[src/rtl/fir_coeff_loader.sv]
// fir_coeff_loader: stages a FIR coefficient set into a shadow bank over a
// valid/ready word stream, then swaps it into the active bank on the next
// sample strobe so the filter never sees a half-written set.
//
// Optional feature macro: FIR_COEFF_SYM_EN
//   defined   -> symmetric mode, ceil(NUM_TAPS/2) words, word k mirrored to
//                taps k and NUM_TAPS-1-k
//   undefined -> NUM_TAPS words, word k written to tap k only
//
// state | meaning
// IDLE  | waiting for load_start, active bank stable
// LOAD  | accepting coefficient words into the shadow bank
// ARMED | shadow bank complete, waiting for sample_strobe to swap
module fir_coeff_loader #(
  parameter int NUM_TAPS    = 4,
  parameter int COEFF_WIDTH = 8,
  parameter logic [COEFF_WIDTH*NUM_TAPS-1:0] DEFAULT_COEFFS = {NUM_TAPS{8'sd1}}
) (
  input  logic                            clk,
  input  logic                            rst,
  input  logic                            load_start,
  input  logic                            coeff_valid,
  input  logic [COEFF_WIDTH-1:0]          coeff_data,
  output logic                            coeff_ready,
  input  logic                            sample_strobe,
  output logic [COEFF_WIDTH*NUM_TAPS-1:0] packed_coeffs,
  output logic                            busy,
  output logic                            swap_done,
  output logic                            load_error
);

  localparam int IDX_W = $clog2(NUM_TAPS);
`ifdef FIR_COEFF_SYM_EN
  localparam int LAST_IDX = (NUM_TAPS + 1) / 2 - 1;
`else
  localparam int LAST_IDX = NUM_TAPS - 1;
`endif

  typedef enum logic [1:0] {IDLE, LOAD, ARMED} state_t;

  state_t                          state_q, state_d;
  logic [IDX_W-1:0]                idx_q, idx_d;
  logic [COEFF_WIDTH*NUM_TAPS-1:0] shadow_q, shadow_d;
  logic [COEFF_WIDTH*NUM_TAPS-1:0] active_q, active_d;
  logic                            swap_q, swap_d;
  logic                            err_q, err_d;

  // State, index, both banks and the pulse outputs are all registered.
  always_ff @(posedge clk or posedge rst) begin
    if (rst) begin
      state_q  <= IDLE;
      idx_q    <= '0;
      shadow_q <= DEFAULT_COEFFS;
      active_q <= DEFAULT_COEFFS;
      swap_q   <= 1'b0;
      err_q    <= 1'b0;
    end else begin
      state_q  <= state_d;
      idx_q    <= idx_d;
      shadow_q <= shadow_d;
      active_q <= active_d;
      swap_q   <= swap_d;
      err_q    <= err_d;
    end
  end

  // Next-state logic; load_start overrides both word writes and strobes.
  always_comb begin
    state_d  = state_q;
    idx_d    = idx_q;
    shadow_d = shadow_q;
    active_d = active_q;
    swap_d   = 1'b0;
    err_d    = 1'b0;
    if (load_start) begin
      err_d   = (state_q != IDLE);
      state_d = LOAD;
      idx_d   = '0;
    end else begin
      case (state_q)
        LOAD: begin
          if (coeff_valid) begin
            for (int k = 0; k < NUM_TAPS; k++) begin
`ifdef FIR_COEFF_SYM_EN
              if (idx_q == IDX_W'(k) || idx_q == IDX_W'(NUM_TAPS - 1 - k))
                shadow_d[k*COEFF_WIDTH +: COEFF_WIDTH] = coeff_data;
`else
              if (idx_q == IDX_W'(k))
                shadow_d[k*COEFF_WIDTH +: COEFF_WIDTH] = coeff_data;
`endif
            end
            if (idx_q == IDX_W'(LAST_IDX)) begin
              state_d = ARMED;
              idx_d   = '0;
            end else begin
              idx_d = idx_q + 1'b1;
            end
          end
        end
        ARMED: begin
          if (sample_strobe) begin
            active_d = shadow_q;
            swap_d   = 1'b1;
            state_d  = IDLE;
          end
        end
        default: ;
      endcase
    end
  end

  assign coeff_ready   = (state_q == LOAD);
  assign busy          = (state_q != IDLE);
  assign packed_coeffs = active_q;
  assign swap_done     = swap_q;
  assign load_error    = err_q;

endmodule

[config.mk]
export PLATFORM = asap7
export DESIGN_NAME = fir_coeff_loader
export DESIGN_NICKNAME = d
export VERILOG_FILES = /design/src/rtl/fir_coeff_loader.sv
export SDC_FILE = /design/constraint.sdc
export NUM_CORES = 1
export LEC_CHECK = 0
export ABC_CLOCK_PERIOD_IN_PS = 880
export BUFFER_PORTS_ARGS = -buffer_cell BUFx2_ASAP7_75t_R
export CORE_UTILIZATION = 62
export CORNER = WC
export CTS_CLUSTER_DIAMETER = 50
export DETAILED_ROUTE_END_ITERATION = 10
export PLACE_DENSITY_LB_ADDON = 0.1
export SLEW_MARGIN = 40
export SYNTH_ARGS = -nofsm -noshare
export SYNTH_HDL_FRONTEND = slang
export SYNTH_SLANG_ARGS = --single-unit
export TNS_END_PERCENT = 100
[constraint.sdc]
# times in ps, capacitances in fF
create_clock -name clk -period 880 [get_ports clk]
set_input_delay 88 -clock clk [delete_from_list [all_inputs] [get_ports clk]]
set_output_delay 88 -clock clk [all_outputs]
set_load 3 [all_outputs]
==> results.sh, run 1 <==
export IMPL_avgSynthCellArea_um2=0.159
export IMPL_synth_comb_area_leader="compound AO/OA/AOI/OAI gates"
export IMPL_max_cap_violations=0
export IMPL_async_reset_ff_frac=1.00
export IMPL_status="complete, no violations"
export IMPL_dr_pass1_iters=4
export IMPL_setup_slack_ps=352
export IMPL_hold_viol_final=0
export IMPL_fin_nets=418
export IMPL_grt_max_degree=50
export IMPL_rsz0062_at_grt="no"
export IMPL_synthAdderAreaFrac=0
export IMPL_clk_pin_slew_worst_paths_ps=52
export IMPL_power_density_nw_per_um2=2660
export IMPL_cts_hold_buffers=0
export IMPL_rows=31
export IMPL_netSwitchingFraction=0.305
export IMPL_post_synth_top_count_cell="DFFASRHQNx1"
export IMPL_dpl_hpwl_um=532
export IMPL_vdd_ir_drop_max_v=0.000925
export IMPL_clk_latency_ps=94
export IMPL_cts_resized=0
export IMPL_core_area_um2=71.0
export IMPL_syn_inst=285
export IMPL_timing_rr_start="state_q[0]"
export IMPL_synth_xor_area_frac=0
export IMPL_grt_use_total=0.0861
export IMPL_drc=0
export IMPL_dieArea_um2=111
export IMPL_cts_htree_levels=3
export IMPL_fin_crit_sh=0.600
export IMPL_slew_headroom=0.459
export IMPL_fmax_mhz=1890
export IMPL_netlist_top_cells_count="DFFASRHQNx1 (70), OA21x2 (64), NAND2x1 (52)"
export IMPL_synth_warnings=1
export IMPL_ant_nets=0
export IMPL_worstPathMaxFanout=33
export IMPL_setup_violations=0
export IMPL_wl_per_cell_um=1.55
export IMPL_io_buffers=48
export IMPL_r2r_cells=5
export IMPL_cts_sinks=70
export IMPL_fin_crit_ps=528
export IMPL_drive_gt1_frac=0.349
export IMPL_netlist_area_um2=45.4
export IMPL_vias=2850
export IMPL_dominantRegCellSynth="DFFASRHQNx1"
export IMPL_grt_pass1_wl_mm=1.21
export IMPL_power_leakage_nw=529
export IMPL_cp_end_kind="flop"
export IMPL_switchingPower_mw=0.0433
export IMPL_min_delay_path_class="in -> async"
export IMPL_synth_compound_area_frac=0.168
export IMPL_skew_ps=8.56
export IMPL_internal_power_mw=0.0979
export IMPL_insertedDiodeCount=0
export IMPL_cp_start_kind="flop"
export IMPL_die_y_um=10.6
export IMPL_cts_tree="built"
export IMPL_first_iter_violations=46
export IMPL_synth_cell_types=20
export IMPL_pre_cts_slack_ps=358
export IMPL_synth_simple_area_share=0.144
export IMPL_die_x_um=10.6
export IMPL_seq_power_share=0.525
export IMPL_gr_total_overflow=0
export IMPL_cp_arrival_ps=596
export IMPL_viasPerCell=6.04
export IMPL_clock_path_buffers=2
export IMPL_place_gp_congestion=0.528
export IMPL_maxSlewViolCount=0
export IMPL_grt_pass1_vias=2702
export IMPL_synth_seq_area_share=0.585
export IMPL_ys_ff_latch=70
export IMPL_required_ps=948
export IMPL_cts_root_buf="BUFx2"
export IMPL_syn_to_final_growth_pct=17.5
export IMPL_tightest_slew_ps=173
export IMPL_ios=49
export IMPL_synthTopCellsByArea="DFFASRHQNx1 (58%), OA21x2 (14%), NAND2x1 (10%)"
export IMPL_cts_buffers=9
export IMPL_setup_tns_ps=0
export IMPL_reg2reg_to="packed_coeffs[26]"
export IMPL_crit_type="reg -> reg"
export IMPL_netlist_area_leader_share=0.585
export IMPL_ff2ff_setup_slack_ps=352
export IMPL_combPwrFrac=0.194
export IMPL_yosys_area_top_type="DFFASRHQNx1"
export IMPL_drt_wl_total_um=731
export IMPL_postCtsSetupBuffers=0
export IMPL_start_util=0.640
export IMPL_clkPwrFrac=0.281
==> through the flow <==
step	hold slack, ps	cell area, um2	cells	power (mW)	util
after floorplan	96.8	48.4	354	0.0999	-
after CTS	21.0	53.3	472	0.142	0.752
final	22.3	53.3	472	0.142	0.752
after global placement	105	51.4	449	0.102	0.724
after global routing	14.8	53.3	472	0.146	0.752
after detailed placement	106	52.1	456	0.103	0.734
==> critical path, stage by stage (launching register included) <==
cell         delay [ps]
DFFASRHQNx1         132
NAND2x1              87
NOR2x2              100
BUFx3                99
NAND2x1              35
OA21x2               37
==> cell type report <==
class | instances | area (um2)
clock buffers | 13 | 1.08
clock inverters | 3 | 0.219
fillers | 381 | 17.6
inverters | 48 | 2.14
multi-input cells | 149 | 14.2
flip-flops and latches | 70 | 26.5
well taps | 62 | 1.81
tie cells | 70 | 3.06
repair buffers | 57 | 4.33
==> flip-flops by register name (all words and copies together) (netlist names) <==
signal and cells:
idx_q 2, shadow_q 32, packed_coeffs 32, swap_done 1, state_q 2, load_error 1
==> cell usage in the layout, fill, tap and decap left out, types with 2 or more instances in the layout <==
master,n
DFFASRHQNx1,70
NAND2x1,52
AND2x2,2
OR4x1,3
OR3x1,9
AND3x1,2
INVx1,47
AO21x1,10
OR2x2,2
TIEHIx1,70
INVx3,3
BUFx2,61
OA21x2,64
BUFx3,7
==> how the worst max path moves through the flow <==
stage,endpoint,depth (start not counted),startpoint,slack [ps]
after detailed placement,packed_coeffs[26],5,state_q[0],358
after floorplan,packed_coeffs[0],1,rst,344
after global placement,packed_coeffs[18],5,state_q[0],372
final,packed_coeffs[26],5,state_q[0],352
after CTS,packed_coeffs[17],5,state_q[0],352
after global routing,packed_coeffs[16],5,state_q[0],327
==> cells by family (layout without fill, tap and decap cells) <==
kind of cell           count (synthesis)  in the layout
buffers and inverters                 65            121
AOI/OAI and AO/OA                     76             76
and+or+nand+nor                       73             73
DFF                                   70             70
other                                  1             70
==> per-layer routing <==
layer	wire, um	track usage	vias to the layer above
M1	-	-	1062
M2	250	0.185	1562
M3	359	0.173	183
M4	85	0.0292	43
M5	36	0.0372	0
M6	0	0	0
M7	0	0	-
==> power by group through the flow <==
stage                     combinational, mW  sequential, mW  clock, mW
final                                0.0275          0.0744     0.0399
after global routing                 0.0288          0.0749     0.0427
after CTS                            0.0273          0.0744     0.0401
after global placement               0.0263          0.0761          0
after floorplan                      0.0245          0.0754          0
after detailed placement             0.0272          0.0761          0
No activity file was read; power rests on OpenSTA's default activity.
==> run 2: changes to the inputs <==
- ABC_CLOCK_PERIOD_IN_PS: 880 -> 533
- CORE_UTILIZATION: 62 -> 57
- clock period: 880 -> 533 ps (I/O delays scaled with it)
==> run 2 against run 1 <==
  * Routed wire length is 3.4% higher
  * Largest power group unchanged
  * Core utilization is 3.8 points lower
  * Cell area is 2.4% higher
  * Critical endpoint is now shadow_q[25]
  * Clock power is 75% higher
  * Fmax is 17% higher
==> results.sh, run 2 (synthesis results as in run 1) <==
export IMPL_rows=32
export IMPL_cts_tree="built"
export IMPL_dr_pass1_iters=3
export IMPL_fin_nets=433
export IMPL_die_y_um=10.9
export IMPL_combPwrFrac=0.194
export IMPL_gr_total_overflow=0
export IMPL_cts_htree_levels=3
export IMPL_clk_pin_slew_worst_paths_ps=49
export IMPL_netSwitchingFraction=0.293
export IMPL_clk_latency_ps=92
export IMPL_cts_root_buf="BUFx2"
export IMPL_setup_violations=0
export IMPL_status="complete, no violations"
export IMPL_fmax_mhz=2210
export IMPL_power_leakage_nw=549
export IMPL_clock_path_buffers=2
export IMPL_grt_use_total=0.0815
export IMPL_first_iter_violations=49
export IMPL_cp_end_kind="flop"
export IMPL_vias=2872
export IMPL_rsz0062_at_grt="no"
export IMPL_insertedDiodeCount=0
export IMPL_use_m2=0.192
export IMPL_switchingPower_mw=0.0700
export IMPL_internal_power_mw=0.169
export IMPL_dpl_hpwl_um=541
export IMPL_ios=49
export IMPL_maxSlewViolCount=0
export IMPL_die_x_um=10.9
export IMPL_drc=0
export IMPL_postCtsSetupBuffers=0
export IMPL_min_delay_path_class="in -> async"
export IMPL_place_gp_congestion=0.525
export IMPL_fin_crit_sh=0.850
export IMPL_top_usage_layer="M2"
export IMPL_skew_ps=8.01
export IMPL_grt_pass1_vias=2647
export IMPL_grt_max_degree=35
export IMPL_cts_buffers=9
export IMPL_layout_common_cells="BUFx2 (74), DFFASRHQNx1 (70), TIEHIx1 (70)"
export IMPL_vdd_ir_drop_max_v=0.00135
export IMPL_required_ps=597
export IMPL_syn_to_final_growth_pct=20.3
export IMPL_cts_hold_buffers=10
export IMPL_fin_crit_ps=453
export IMPL_cts_resized=0
export IMPL_tightest_slew_ps=161
export IMPL_setup_tns_ps=0
export IMPL_wl_per_cell_um=1.55
export IMPL_ant_nets=0
export IMPL_final_common_cell="BUFx2"
export IMPL_grt_pass1_wl_mm=1.26
export IMPL_cts_sinks=70
export IMPL_cp_start_kind="flop"
export IMPL_grtUsagem3=0.154
export IMPL_clkPwrFrac=0.291
export IMPL_final_util=0.714
export IMPL_slew_headroom=0.498
export IMPL_crit_type="reg -> reg"
export IMPL_worstPathMaxFanout=7
export IMPL_start_util=0.593
export IMPL_viasPerCell=5.87
export IMPL_m4_usage=0.0246
export IMPL_core_area_um2=76.5
export IMPL_drive_gt1_frac=0.372
export IMPL_drt_wl_total_um=756
export IMPL_seq_power_share=0.515
export IMPL_io_buffers=48
export IMPL_dieArea_um2=119
export IMPL_hold_viol_final=0
export IMPL_max_cap_violations=0
export IMPL_cp_arrival_ps=517
export IMPL_power_density_nw_per_um2=4380
==> run 2: cell types whose count changed in the layout (fill, tap and decap cells not counted), sizes merged <==
cell / before / now
INV: 51 / 48
BUF: 70 / 88
==> run 2: power by group through the flow <==
stage / registers (mW) / logic, mW / clock network (mW)
after floorplan: 0.124 / 0.0403 / 0
after global placement: 0.126 / 0.0436 / 0
after detailed placement: 0.126 / 0.0452 / 0
after CTS: 0.123 / 0.0463 / 0.0702
after global routing: 0.124 / 0.0489 / 0.0737
final: 0.123 / 0.0464 / 0.0697
==> run 2: routing by layer <==
metal	wire [um]	vias up	part of all wire
M2	278	1565	0.37
M1	-	1092	-
M4	79	36	0.10
M6	0	0	0
M5	29	0	0.038
M3	368	179	0.49
M7	0	-	0
==> run 2: area by class of cell <==
| type | instances | area, um2 |
|---|---|---|
| well taps | 64 | 1.87 |
| clock buffers | 16 | 1.40 |
| tie cells | 70 | 3.06 |
| multi-input cells | 149 | 14.2 |
| fillers | 397 | 21.9 |
| flip-flops and latches | 70 | 26.5 |
| repair buffers | 72 | 5.45 |
| inverters | 48 | 2.13 |
==> run 2: worst paths after layout <==
kind	from	end	slack, ps	cells past startpoint
max	state_q[0]	shadow_q[25]	80	7
min	rst	packed_coeffs[21]	12	3
max reg2reg	state_q[0]	shadow_q[25]	80	7
min reg2reg	shadow_q[1]	packed_coeffs[1]	101	2
max in group asynchronous	rst	shadow_q[8]	338	4
min in group clk	coeff_valid	idx_q[0]	14	3
==> run 2: per-stage QoR <==
stage	power, mW	hold slack [ps]	setup slack, ps	instances	area, um2
floorplan	0.165	62.1	32.2	354	48.4
global placement	0.169	95.2	114	455	51.8
detailed placement	0.171	95.6	94.7	463	52.5
finish	0.239	12.3	80.1	489	54.6
CTS	0.240	11.3	83.5	489	54.6
global route	0.246	6.68	73.5	489	54.6
==> run 2: critical path, stage by stage (launching register included) <==
cell         delay, ps
DFFASRHQNx1        133
OR2x2               57
OR4x1               63
BUFx4f              39
BUFx3               37
BUFx3               39
NAND2x1             20
OA21x2              35
==> run 3: changes to the inputs <==
- ABC_CLOCK_PERIOD_IN_PS: 533 -> 440
- clock period: 533 -> 440 ps (I/O delays scaled with it)
==> run 3 against run 2 <==
  * Global-route usage barely moved
  * Fmax rose by 12%
  * Hold slack got worse by 4.3 ps
  * Largest cell class unchanged
  * Non-clock buffer count rose by 1
  * Sequential share of layout area fell by 0.33 points
  * First-iteration DRC count rose by 43%
  * Worst setup slack got worse by 43 ps
  * Routed wire length rose by 0.79%
  * Sequential power rose by 21%
  * Die area did not move
==> results.sh, run 3 (synthesis results as in run 1) <==
export IMPL_start_util=0.593
export IMPL_grt_use_total=0.0812
export IMPL_core_area_um2=76.5
export IMPL_min_delay_path_class="in -> reg"
export IMPL_die_x_um=10.9
export IMPL_clk_latency_ps=97
export IMPL_pre_cts_slack_ps=52.2
export IMPL_vdd_ir_drop_max_v=0.00189
export IMPL_crit_chain="INVx1 > AND5x1 > NAND2x1 > OA21x2"
export IMPL_drive_gt1_frac=0.373
export IMPL_drc=0
export IMPL_dieArea_um2=119
export IMPL_skew_ps=10.0
export IMPL_timing_rr_start="state_q[0]"
export IMPL_clk_pin_slew_worst_paths_ps=57
export IMPL_tightest_slew_ps=169
export IMPL_worstHoldStart="coeff_data[0]"
export IMPL_io_buffers=48
export IMPL_drt_wl_total_um=762
export IMPL_fin_nets=434
export IMPL_max_cap_violations=0
export IMPL_gr_total_overflow=0
export IMPL_vias=2918
export IMPL_cpMaxStageDelayCell="DFFASRHQNx1"
export IMPL_layout_common_cells="BUFx2 (77), DFFASRHQNx1 (70), TIEHIx1 (70)"
export IMPL_wl_per_cell_um=1.56
export IMPL_grt_pass1_wl_mm=1.24
export IMPL_grt_pass1_vias=2604
export IMPL_status="complete, no violations"
export IMPL_clock_path_buffers=2
export IMPL_ant_nets=0
export IMPL_fmax_mhz=2480
export IMPL_power_leakage_nw=558
export IMPL_rsz0062_at_grt="no"
export IMPL_postCtsSetupBuffers=0
export IMPL_power_density_nw_per_um2=5540
export IMPL_slew_headroom=0.472
export IMPL_setup_tns_ps=0
export IMPL_cts_root_buf="BUFx2"
export IMPL_final_common_cell="BUFx2"
export IMPL_rows=32
export IMPL_cp_arrival_ps=493
export IMPL_cts_buffers=9
export IMPL_cp_top_family="simple AND/OR/NAND/NOR gates"
export IMPL_max_stage_delay_ps=134
export IMPL_syn_to_final_growth_pct=21.2
export IMPL_whs_ps=8.00
export IMPL_setup_slack_ps=37.0
export IMPL_dpl_hpwl_um=533
export IMPL_insertedDiodeCount=0
export IMPL_crit_type="reg -> reg"
export IMPL_cts_sinks=70
export IMPL_die_y_um=10.9
export IMPL_crit_path_start="state_q[0]"
export IMPL_hold_viol_final=0
export IMPL_fin_crit_ps=403
export IMPL_fin_crit_sh=0.916
export IMPL_ios=49
export IMPL_cts_htree_levels=3
export IMPL_setup_violations=0
export IMPL_worstPathMaxFanout=11
export IMPL_required_ps=530
export IMPL_first_iter_violations=70
export IMPL_cp_end_kind="flop"
export IMPL_maxSlewViolCount=0
export IMPL_cts_tree="built"
export IMPL_viasPerCell=5.96
export IMPL_place_gp_congestion=0.515
export IMPL_cp_start_kind="flop"
export IMPL_dr_pass1_iters=4
export IMPL_grt_max_degree=47
export IMPL_critPathBufInv=1
## run 3: worst min-delay path, cell delays in order
cell and delay [ps]:
BUFx2 24, BUFx2 34, OA21x2 37
## run 3: path summary, 6_finish.rpt
path | endpoint | slack, ps | cells after the start
worst max register to register | shadow_q[10] | 37 | 4
worst max-delay path | shadow_q[10] | 37 | 4
worst min register to register | packed_coeffs[29] | 95 | 2
worst min-delay path | shadow_q[8] | 8 | 3
min in group asynchronous | packed_coeffs[20] | 27 | 4
max in group asynchronous | packed_coeffs[4] | 265 | 5
## run 3: through the flow
| step | total power [mW] | cell area (um2) | util | std cells |
|---|---|---|---|---|
| after floorplan | 0.199 | 48.4 | - | 354 |
| after global placement | 0.205 | 52.3 | 0.683 | 460 |
| after detailed placement | 0.206 | 52.3 | 0.683 | 460 |
| after CTS | 0.304 | 54.9 | 0.717 | 488 |
| after global routing | 0.314 | 55.0 | 0.719 | 490 |
| final | 0.304 | 55.0 | 0.719 | 490 |
## run 3: routing by layer
metal	vias up	GRT usage	routed length (um)
M2	1603	0.200	290
M3	181	0.147	365
M6	0	0	0
M5	0	0.0359	31
M1	1094	-	-
M7	-	0	0
M4	40	0.0219	75
## run 3: power by group
group,switching (mW),internal (mW)
registers,0.0133,0.135
clock network,0.0524,0.0472
logic,0.0248,0.0309
## run 3: final cells by class
class                           count  area, um2
Multi-Input combinational cell    149       14.2
Timing Repair Buffer               73       5.51
Tie cell                           70       3.06
Inverter                           48       2.14
Fill cell                         392       21.5
Tap cell                           64       1.87
Clock buffer                       13       1.44
Clock inverter                      3      0.262
Sequential cell                    70       26.5
## run 3: what timing repair did
item | CTS | global route
endpoints found under the hold margin | 70 | 3
gates resized for setup | 0 | 0
hold buffers | 12 | 2
